==> src/rtl/sr_pkg.sv <==
// Shared SR-storage definitions.
//   st_e     : arbiter FSM state encoding (ARB = waiting for a request,
//              APPLY = driving the granted cell).
//   sr_cmd_e : 2-bit per-cell command (hold / set / reset), reused by other
//              SR-based blocks.
package sr_pkg;

  typedef enum logic {
    ST_ARB   = 1'b0,
    ST_APPLY = 1'b1
  } st_e;

  typedef enum logic [1:0] {
    SR_HOLD  = 2'b00,
    SR_SET   = 2'b01,
    SR_RESET = 2'b10
  } sr_cmd_e;

  // Map raw S/R inputs onto a command. S=R=1 is illegal and is treated as hold,
  // so a cell can never be driven into an undefined state.
  function automatic sr_cmd_e sr_cmd_from(input logic s, input logic r);
    if (s && !r)      return SR_SET;
    else if (r && !s) return SR_RESET;
    else              return SR_HOLD;
  endfunction

endpackage

==> src/rtl/sr_ff_cell.sv <==
// Single clocked SR flag cell.
// Ports:
//   clk  in  rising-edge clock
//   rst  in  asynchronous active-high reset, forces Q=0
//   S    in  set request (Q <= 1)
//   R    in  reset request (Q <= 0)
//   Q    out stored flag
//   Qbar out ~Q at all times
module sr_ff_cell
  import sr_pkg::*;
(
  input  logic clk,
  input  logic rst,
  input  logic S,
  input  logic R,
  output logic Q,
  output logic Qbar
);

  logic    q_q;
  sr_cmd_e cmd;

  always_comb cmd = sr_cmd_from(S, R);

  always_ff @(posedge clk or posedge rst) begin
    if (rst) begin
      q_q <= 1'b0;
    end else begin
      case (cmd)
        SR_SET:   q_q <= 1'b1;
        SR_RESET: q_q <= 1'b0;
        default:  q_q <= q_q;
      endcase
    end
  end

  assign Q    = q_q;
  assign Qbar = ~q_q;

endmodule

==> src/rtl/sr_flag_arbiter.sv <==
// Bank of NUM_FLAGS SR flags with one update path shared by NUM_REQ requesters
// under round-robin arbitration. One operation per two cycles at most.
// Ports:
//   clk, rst   clock (rising edge), asynchronous active-high reset
//   req        per-requester request valid
//   req_set    per-requester op: 1 = set flag, 0 = reset flag
//   req_idx    per-requester flag index, slot i = [i*IDX_W +: IDX_W]
//   ack        one-hot, one-cycle completion pulse
//   busy       high while the FSM is in APPLY
//   err        one-cycle pulse with ack when the granted index >= NUM_FLAGS
//   Q, Qbar    flag states and their complement
//   dbg_state  current FSM state (ST_ARB / ST_APPLY)
//
// Handshake: req[i] is a valid that the requester holds, together with
// req_set[i] and req_idx slot i, until it sees ack[i]; ack[i] is the one-cycle
// ready/done pulse. During the ack cycle ack[i] masks req[i], so a request
// still asserted in that cycle is not granted a second time. A grant that was
// latched always completes unless reset intervenes.
module sr_flag_arbiter
  import sr_pkg::*;
#(
  parameter int NUM_REQ   = 4,
  parameter int NUM_FLAGS = 8,
  localparam int IDX_W    = $clog2(NUM_FLAGS)
) (
  input  logic                     clk,
  input  logic                     rst,
  input  logic [NUM_REQ-1:0]       req,
  input  logic [NUM_REQ-1:0]       req_set,
  input  logic [NUM_REQ*IDX_W-1:0] req_idx,
  output logic [NUM_REQ-1:0]       ack,
  output logic                     busy,
  output logic                     err,
  output logic [NUM_FLAGS-1:0]     Q,
  output logic [NUM_FLAGS-1:0]     Qbar,
  output logic                     dbg_state
);

  localparam int PTR_W = $clog2(NUM_REQ);

  st_e                  state_q;
  logic [PTR_W-1:0]     rr_ptr_q;
  logic [PTR_W-1:0]     gnt_id_q;
  logic                 gnt_op_q;
  logic [IDX_W-1:0]     gnt_idx_q;
  logic [NUM_REQ-1:0]   ack_q;
  logic                 err_q;

  logic [NUM_REQ-1:0]   elig;
  logic [NUM_REQ-1:0]   elig_rot;
  logic                 pick_vld;
  logic [PTR_W-1:0]     pick_off;
  logic [PTR_W:0]       pick_sum;
  logic [PTR_W-1:0]     pick_id;
  logic [PTR_W-1:0]     rr_ptr_d;
  logic [NUM_FLAGS-1:0] s_vec;
  logic [NUM_FLAGS-1:0] r_vec;

  // Round-robin pick: rotate eligibility so rr_ptr sits at bit 0, find the
  // lowest set bit, then add rr_ptr back (mod NUM_REQ).
  always_comb begin
    elig     = req & ~ack_q;
    elig_rot = '0;
    for (int i = 0; i < NUM_REQ; i++) begin
      int j;
      j = i + int'(rr_ptr_q);
      if (j >= NUM_REQ) j = j - NUM_REQ;
      elig_rot[i] = elig[j];
    end
    pick_vld = |elig_rot;
    pick_off = '0;
    for (int i = NUM_REQ - 1; i >= 0; i--) begin
      if (elig_rot[i]) pick_off = PTR_W'(i);
    end
    pick_sum = {1'b0, rr_ptr_q} + {1'b0, pick_off};
    if (pick_sum >= (PTR_W+1)'(NUM_REQ)) pick_sum = pick_sum - (PTR_W+1)'(NUM_REQ);
    pick_id = pick_sum[PTR_W-1:0];
  end

  always_comb begin
    if (gnt_id_q == PTR_W'(NUM_REQ - 1)) rr_ptr_d = '0;
    else                                 rr_ptr_d = gnt_id_q + PTR_W'(1);
  end

  // Only the granted cell sees S or R, and only one of them, so S=R=1 can
  // never reach a cell. Out-of-range indices match no cell.
  always_comb begin
    s_vec = '0;
    r_vec = '0;
    for (int f = 0; f < NUM_FLAGS; f++) begin
      if (state_q == ST_APPLY && 32'(gnt_idx_q) == f) begin
        s_vec[f] = gnt_op_q;
        r_vec[f] = ~gnt_op_q;
      end
    end
  end

  always_ff @(posedge clk or posedge rst) begin
    if (rst) begin
      state_q   <= ST_ARB;
      rr_ptr_q  <= '0;
      gnt_id_q  <= '0;
      gnt_op_q  <= 1'b0;
      gnt_idx_q <= '0;
      ack_q     <= '0;
      err_q     <= 1'b0;
    end else begin
      case (state_q)
        ST_ARB: begin
          ack_q <= '0;
          err_q <= 1'b0;
          if (pick_vld) begin
            gnt_id_q  <= pick_id;
            gnt_op_q  <= req_set[pick_id];
            gnt_idx_q <= req_idx[pick_id*IDX_W +: IDX_W];
            state_q   <= ST_APPLY;
          end
        end
        ST_APPLY: begin
          ack_q    <= NUM_REQ'(1) << gnt_id_q;
          err_q    <= (32'(gnt_idx_q) >= NUM_FLAGS);
          rr_ptr_q <= rr_ptr_d;
          state_q  <= ST_ARB;
        end
        default: state_q <= ST_ARB;
      endcase
    end
  end

  for (genvar g = 0; g < NUM_FLAGS; g++) begin : g_cell
    sr_ff_cell u_cell (
      .clk  (clk),
      .rst  (rst),
      .S    (s_vec[g]),
      .R    (r_vec[g]),
      .Q    (Q[g]),
      .Qbar (Qbar[g])
    );
  end

  assign ack       = ack_q;
  assign err       = err_q;
  assign busy      = (state_q == ST_APPLY);
  assign dbg_state = state_q;

endmodule

==> config.mk <==
export PLATFORM = ihp-sg13g2
export DESIGN_NAME = sr_flag_arbiter
export DESIGN_NICKNAME = d
export VERILOG_FILES = /design/src/rtl/sr_pkg.sv /design/src/rtl/sr_ff_cell.sv /design/src/rtl/sr_flag_arbiter.sv
export SDC_FILE = /design/constraint.sdc
export NUM_CORES = 1
export LEC_CHECK = 0
export ABC_CLOCK_PERIOD_IN_PS = 1300
export BUFFER_PORTS_ARGS = -buffer_cell sg13g2_buf_4
export CAP_MARGIN = 20
export CORE_MARGIN = 20
export CORE_UTILIZATION = 45
export CTS_CLUSTER_SIZE = 7
export DETAILED_ROUTE_END_ITERATION = 10
export PLACE_DENSITY = 0.8
export SYNTH_ARGS = -nofsm -noshare
export SYNTH_HDL_FRONTEND = slang
export SYNTH_SLANG_ARGS = --single-unit
export TNS_END_PERCENT = 100
==> constraint.sdc <==
create_clock -name clk -period 1.3 [get_ports clk]
set_input_delay 0.195 -clock clk [delete_from_list [all_inputs] [get_ports clk]]
set_output_delay 0.195 -clock clk [all_outputs]
set_load 0.02 [all_outputs]
==> Implementation_results.wiki, run 1 <==
{| class="wikitable"
! Metric !! Value
|-
| Dpl cells || 176
|-
| Count of maximum capacitance violations || 0
|-
| Seq/Total Area, Yosys || 0.472
|-
| Number of sinks handled by clock tree synthesis || 21
|-
| Routed length per placed instance || 24.2 um
|-
| Pwr Density || 1100 mW/mm^2
|-
| Final worst-path cycle share || 0.948
|-
| Number of tapcells || 0
|-
| Unique cell type count in the Yosys netlist || 25
|-
| Clock slew at reported path FFs || 0.06 ns
|-
| Routability congestion estimate from global placement || 0.539
|-
| CTS Buffer Depth || 2
|-
| Number of setup violations in the final report || 0
|-
| WP data arrival || 1.29 ns
|-
| Area of the multi-input gates || 847 sq um
|-
| Fraction of layout cells with a size suffix above 1 || 0.308
|-
| Post-Route Skew || 0.00339 ns
|-
| Metal3 WL || 2050 um
|-
| Sum of negative setup slack || 0 ns
|-
| Endpoint required time on the critical path || 1.36 ns
|-
| Placement Setup Slack || 0.0243 ns
|-
| Quantity of hold-fixing buffers added after cts || 0
|-
| Net total in the final layout || 206
|-
| Cell chosen for the clock root || buf_2
|-
| Final hold violation count || 0
|-
| Startpoint type of the worst setup path || flop
|-
| Amount of wire on Metal4 after detailed routing || 58 um
|-
| Initial drt markers || 56
|-
| Remaining design rule violation count || 0
|-
| Cell area after layout || 0.00277 sq mm
|-
| Final HPWL DP || 3800 um
|-
| Worst Setup Path Type || flop to flop
|-
| Fin util || 0.625
|-
| WHS || 0.248 ns
|-
| Tightest Hold Check Type || input pin to flop
|-
| Final antenna-violating net count || 0
|-
| Setup repair after global routing missed its margin || yes
|-
| Total I/O pin count || 45
|-
| Routed via count || 1,024
|-
| Max-slew headroom at the worst pin || 0.905
|-
| Max IR drop VDD || 8810 uV
|-
| Sequential cell area || 0.00103 sq mm
|-
| Total track usage || 0.0540
|-
| Switch share || 0.326
|-
| Die Y || 110 um
|-
| Internal portion of total power || 2.05 mW
|-
| Starting density of the core || 0.491
|-
| Worst-margin pin slew || 0.239 ns
|-
| Total number of yosys warnings || 1
|-
| CTS tree || built
|-
| Slowest stage cell, crit path || dfrbpq_2
|-
| Post-layout minimum cycle time || 1.23 ns
|-
| Number of detailed-routing iterations run before antenna repair || 4
|-
| Diode count || 0
|-
| Summed instance area of the synthesized netlist || 0.00218 sq mm
|-
| Final Non-Filler Cells || 185
|-
| Count of mapped cells out of synthesis || 148
|-
| Post-detailed-routing wire length || 4470 um
|-
| Post-route worst setup slack || 0.0673 ns
|-
| Clock H-tree levels || 2
|-
| Overall Power || 3.05 mW
|-
| Count of input and output buffers || 43
|-
| Outcome || finished, final reports clean
|-
| Aggregate global routing overflow || 0
|-
| Net switching power || 0.994 mW
|-
| Combinational fraction of design power || 0.447
|-
| Max Fclk || 811 MHz
|-
| Vias in the first global route || 1,119
|-
| Crit-path max cell delay || 0.21 ns
|-
| Mean Syn Cell Area || 14.7 sq um
|-
| Filler cell count in the final layout || 233
|-
| Max-fanout violation count || 0
|-
| TritonCTS buffer count || 5
|-
| DR vias/cell || 5.54
|-
| Placed Area || 0.00268 sq mm
|-
| Die W || 110 um
|-
| Endpoint type of the worst setup path || flop
|-
| Layout overhead on the synthesized area || 27.3%
|-
| Net count of the mapped netlist || 170
|-
| Reg power frac || 0.482
|-
| Worst skew pair latency || 0.19 ns
|-
| Largest net degree at the start of global routing || 9
|-
| Routed Metal2 length || 2370 um
|-
| Sequence of cells on the critical path || nand2b_2 -> o21ai_1 -> a21oi_2 -> or3_2 -> buf_8 -> mux2_1 -> a221oi_1
|-
| Total of flip-flops plus latches after synthesis || 21
|-
| Core ar. || 0.00444 sq mm
|-
| Number of pins with negative max-slew slack in the final report || 0
|-
| Leak Pwr || 125 nW
|-
| Initial antenna violation count || 0
|-
| Worst-path fanout max || 6
|-
| Wire length of the first global-routing pass || 7150 um
|-
| Number of rows created at floorplan || 17
|-
| Die outline area || 0.0120 sq mm
|-
| Fraction of power consumed by the clock network || 0.071
|}
## layout make-up
class / count / share of cell area
sequential: 21 / 0.371
multi-input combinational: 80 / 0.305
timing repair buffer: 50 / 0.249
inverter: 25 / 0.0491
clock buffer: 5 / 0.0164
clock inverter: 3 / 0.00589
tie: 1 / 0.00262
## worst max-delay path: cells and delay by family, from the launching register on
family                 cells  cell delay [ns]
AO/OA/AOI/OAI              3             0.35
flip-flops                 1             0.21
AND/OR/NAND/NOR            2             0.33
multiplexers               1             0.12
buffers and inverters      1             0.09
## cells in the mapped netlist (all sizes together)
library cell	instances	area, sq um
a21o	1	12.7
mux2	8	145
and3	1	12.7
nor2b	4	47.2
nand2b	4	41.7
a221oi	8	116
a22oi	2	21.7
nand2	11	79.8
nor3	4	36.3
nor2	15	112
nand4	2	21.8
inv	25	136
or3	1	12.7
o21ai	9	81.6
and2	5	45.4
a21oi	3	27.2
tielo	1	7.26
nor4	1	10.9
dfrbpq	21	1030
xnor2	1	14.5
buf	21	167
## worst paths after layout
kind | start | endpoint | slack [ns] | cells past startpoint
max in group asynchronous | rst | g_cell[1].u_cell.Q$_DFFE_PP0P_ | 0.65 | 3
worst min-delay path | req_idx[8] | gnt_idx_q[2]$_DFFE_PP0P_ | 0.25 | 3
worst max-delay path | ack[3]$_DFF_PP0_ | gnt_idx_q[1]$_DFFE_PP0P_ | 0.07 | 7
worst max register to register | ack[3]$_DFF_PP0_ | gnt_idx_q[1]$_DFFE_PP0P_ | 0.07 | 7
worst min register to register | gnt_id_q[1]$_DFFE_PP0P_ | ack[0]$_DFF_PP0_ | 0.31 | 1
min in group asynchronous | rst | ack[3]$_DFF_PP0_ | 0.34 | 2
## flip-flops by register name (all words and copies together), names as in the netlist
register / cells
gnt_idx_q: 3
ack: 4
rr_ptr_q: 2
g_cell.u_cell.Q: 8
busy: 1
gnt_id_q: 2
gnt_op_q: 1
## power groups by stage
stage / registers (mW) / clock network (mW) / logic [mW]
after CTS: 1.47 / 0.224 / 1.32
after global placement: 1.47 / 0 / 1.28
after detailed placement: 1.48 / 0 / 1.31
after floorplan: 1.46 / 0 / 0.865
after global routing: 1.50 / 0.250 / 1.49
final: 1.47 / 0.218 / 1.36
## cell usage in the layout (no fill, tap or decap), types with 2 or more instances in the layout
cell type and instances:
a21oi_1 2, a221oi_1 8, a22oi_1 2, and2_1 5, buf_1 6, buf_2 5, buf_4 43, dfrbpq_1 20
inv_1 28, mux2_1 8, nand2_1 11, nand2b_1 3, nand4_1 2, nor2_1 14, nor2b_2 3, nor3_1 4
o21ai_1 9
## repair_timing
action                     in CTS  in global routing
setup buffers                   0                  1
gates resized for setup         0                  3
setup endpoints to repair       0                  4
hold endpoints to repair        0                  0
## per-layer routing
layer,up-vias,part of all wire,global-route usage
Metal1,552,-,-
Metal2,458,0.53,0.138
Metal3,14,0.46,0.0848
Metal4,0,0.013,0
Metal5,-,0,0
## cells by family (layout without fill, tap and decap cells)
kind of cell	count (synthesis)	count (layout)	share of synthesized area
muxes	8	8	0.0666
DFF	21	21	0.472
xor gates and xnor gates	1	1	0.00666
other	1	1	0.00333
buffers and inverters	46	83	0.139
AOI/OAI and AO/OA	23	23	0.119
and+or+nand+nor	48	48	0.193
Power figures use the tool's default switching activity.
==> run 2, diff against run 1 <==
Settings changed: BUFFER_PORTS_ARGS -buffer_cell sg13g2_buf_4 to -buffer_cell sg13g2_buf_2.
==> Implementation_results.wiki, run 2 (synthesis results as in run 1) <==
{| class="wikitable"
! Metric !! Value
|-
| Max IR drop VDD || 13,000 uV (+48%)
|-
| Count of input and output buffers || 43 (unchanged)
|-
| Vias in the first global route || 1,071 (-4.3%)
|-
| Endpoint required time on the critical path || 1.35 ns (about the same)
|-
| Worst reg-to-reg path cell count || 7 (unchanged)
|-
| CTS tree || built
|-
| Cell area after layout || 0.00255 sq mm (-7.9%)
|-
| Die outline area || 0.0120 sq mm (unchanged)
|-
| Fin util || 0.575 (-0.0494)
|-
| Final Non-Filler Cells || 187 (+1.1%)
|-
| Leak Pwr || 131 nW (+4.9%)
|-
| Number of detailed-routing iterations run before antenna repair || 4 (unchanged)
|-
| Pwr Density || 1130 mW/mm^2 (+3.0%)
|-
| Number of rows created at floorplan || 17 (unchanged)
|-
| Net total in the final layout || 208 (+0.97%)
|-
| Count of cells along the worst hold path || 3 (unchanged)
|-
| Post-detailed-routing wire length || 4250 um (-4.9%)
|-
| Dpl cells || 175 (-0.57%)
|-
| TritonCTS buffer count || 5 (unchanged)
|-
| Routed length per placed instance || 22.7 um (-6.0%)
|-
| Flip-flop count of the largest register, all copies and words added || 8 (unchanged)
|-
| Final hold violation count || 0 (unchanged)
|-
| Final antenna-violating net count || 0 (unchanged)
|-
| Quantity of hold-fixing buffers added after cts || 0 (unchanged)
|-
| Max-slew headroom at the worst pin || 0.901 (-0.00398)
|-
| Worst Setup Path Type || flop to flop
|-
| Max-fanout violation count || 0 (unchanged)
|-
| Worst-path fanout max || 8 (+2)
|-
| Routed via count || 1,053 (+2.8%)
|-
| Layout overhead on the synthesized area || 17.2%
|-
| Placed Area || 0.00245 sq mm (-8.4%)
|-
| Count of maximum capacitance violations || 0 (unchanged)
|-
| WP data arrival || 1.26 ns (-0.03 ns)
|-
| Filler cell count in the final layout || 250 (+7.3%)
|-
| Startpoint type of the worst setup path || flop
|-
| Largest net degree at the start of global routing || 9 (unchanged)
|-
| Total I/O pin count || 45 (unchanged)
|-
| Routability congestion estimate from global placement || 0.534 (-0.97%)
|-
| Number of setup violations in the final report || 0 (unchanged)
|-
| Initial drt markers || 72 (+29%)
|-
| Final worst-path cycle share || 0.932 (-0.0157)
|-
| Wire length of the first global-routing pass || 6610 um (-7.6%)
|-
| Clock H-tree levels || 2 (unchanged)
|-
| Initial antenna violation count || 0 (unchanged)
|-
| Largest register by flop count || g_cell.u_cell.Q
|-
| Aggregate global routing overflow || 0 (unchanged)
|-
| Outcome || finished, final reports clean
|-
| Max Fclk || 825 MHz (+1.7%)
|-
| Commonest cells after routing, fill and taps aside || buf_2, inv_1, dfrbpq_1
|-
| Fraction of layout cells with a size suffix above 1 || 0.305 (-0.00330)
|-
| Tightest Hold Check Type || input pin to flop
|-
| Remaining design rule violation count || 0 (unchanged)
|-
| Post-Route Skew || 0.00859 ns (+0.00519 ns)
|-
| Cell chosen for the clock root || buf_2
|-
| Die W || 110 um (unchanged)
|-
| Post-layout minimum cycle time || 1.21 ns (-0.0205 ns)
|-
| Starting density of the core || 0.491 (unchanged)
|-
| Setup repair after global routing missed its margin || yes
|-
| Clock slew at reported path FFs || 0.07 ns (about the same)
|-
| Final HPWL DP || 3460 um (-9.1%)
|-
| Commonest non-fill, non-tap cell in the layout || buf_2
|-
| Worst skew pair latency || 0.20 ns (about the same)
|-
| Endpoint type of the worst setup path || flop
|-
| Number of sinks handled by clock tree synthesis || 21 (unchanged)
|-
| Core ar. || 0.00444 sq mm (unchanged)
|-
| DR vias/cell || 5.63 (+1.7%)
|-
| Number of pins with negative max-slew slack in the final report || 0 (unchanged)
|-
| CTS Buffer Depth || 2 (unchanged)
|-
| Diode count || 0 (unchanged)
|-
| Sum of negative setup slack || 0 ns (unchanged)
|-
| Number of tapcells || 0 (unchanged)
|-
| Die Y || 110 um (unchanged)
|-
| Total track usage || 0.0492 (-0.00476)
|-
| Worst-margin pin slew || 0.249 ns (+0.00997 ns)
|}
==> run 2: per-stage QoR <==
step	power [mW]	setup WS (ns)	hold WS, ns
floorplan	2.32	0.149	0.266
global placement	2.62	0.0983	0.289
detailed placement	2.66	0.0667	0.293
CTS	2.88	0.0452	0.229
global route	3.07	-0.00874	0.233
finish	2.89	0.0878	0.238
==> run 2: where the power goes <==
group	switching, mW	total (mW)	internal (mW)
Clock	0.139	0.223	0.0838
Sequential	0.169	1.47	1.30
Combinational	0.669	1.20	0.530
==> run 2: worst max-delay path, stage by stage (launching register included) <==
cell and delay, ns:
dfrbpq_2 0.20, nand2b_2 0.13, o21ai_1 0.13, a21oi_2 0.08
or3_1 0.17, buf_8 0.10, mux2_1 0.12, a221oi_1 0.12
==> run 2: worst paths after layout <==
path                                                        to  slack [ns]                      startpoint
worst max-delay path                  gnt_idx_q[1]$_DFFE_PP0P_        0.09                ack[3]$_DFF_PP0_
worst min-delay path                      gnt_op_q$_DFFE_PP0P_        0.24                      req_set[2]
worst max register to register        gnt_idx_q[1]$_DFFE_PP0P_        0.09                ack[3]$_DFF_PP0_
worst min register to register  g_cell[7].u_cell.Q$_DFFE_PP0P_        0.31  g_cell[7].u_cell.Q$_DFFE_PP0P_
max in group asynchronous       g_cell[5].u_cell.Q$_DFFE_PP0P_        0.67                             rst
min in group asynchronous                       busy$_DFF_PP0_        0.33                             rst
==> run 2: layout make-up <==
cell class	instances	area (sq um)	share of cell area
Clock buffer	5	45.4	0.0178
Clock inverter	3	16.3	0.00639
Inverter	25	136	0.0533
Multi-Input combinational cell	80	846	0.331
Sequential cell	21	1030	0.404
Tie cell	1	7.26	0.00284
Timing Repair Buffer	52	472	0.185
==> run 2: metal layers <==
| metal | wire (um) | share of wire | global-route usage |
|---|---|---|---|
| Metal2 | 2140 | 0.50 | 0.117 |
| Metal3 | 2030 | 0.48 | 0.0837 |
| Metal4 | 84 | 0.020 | 0 |
| Metal5 | 0 | 0 | 0 |
==> run 2: repair_timing <==
| item | in CTS | in global routing |
|---|---|---|
| setup buffers | 0 | 4 |
| resized for setup | 0 | 3 |
| endpoints found under the setup margin | 0 | 4 |
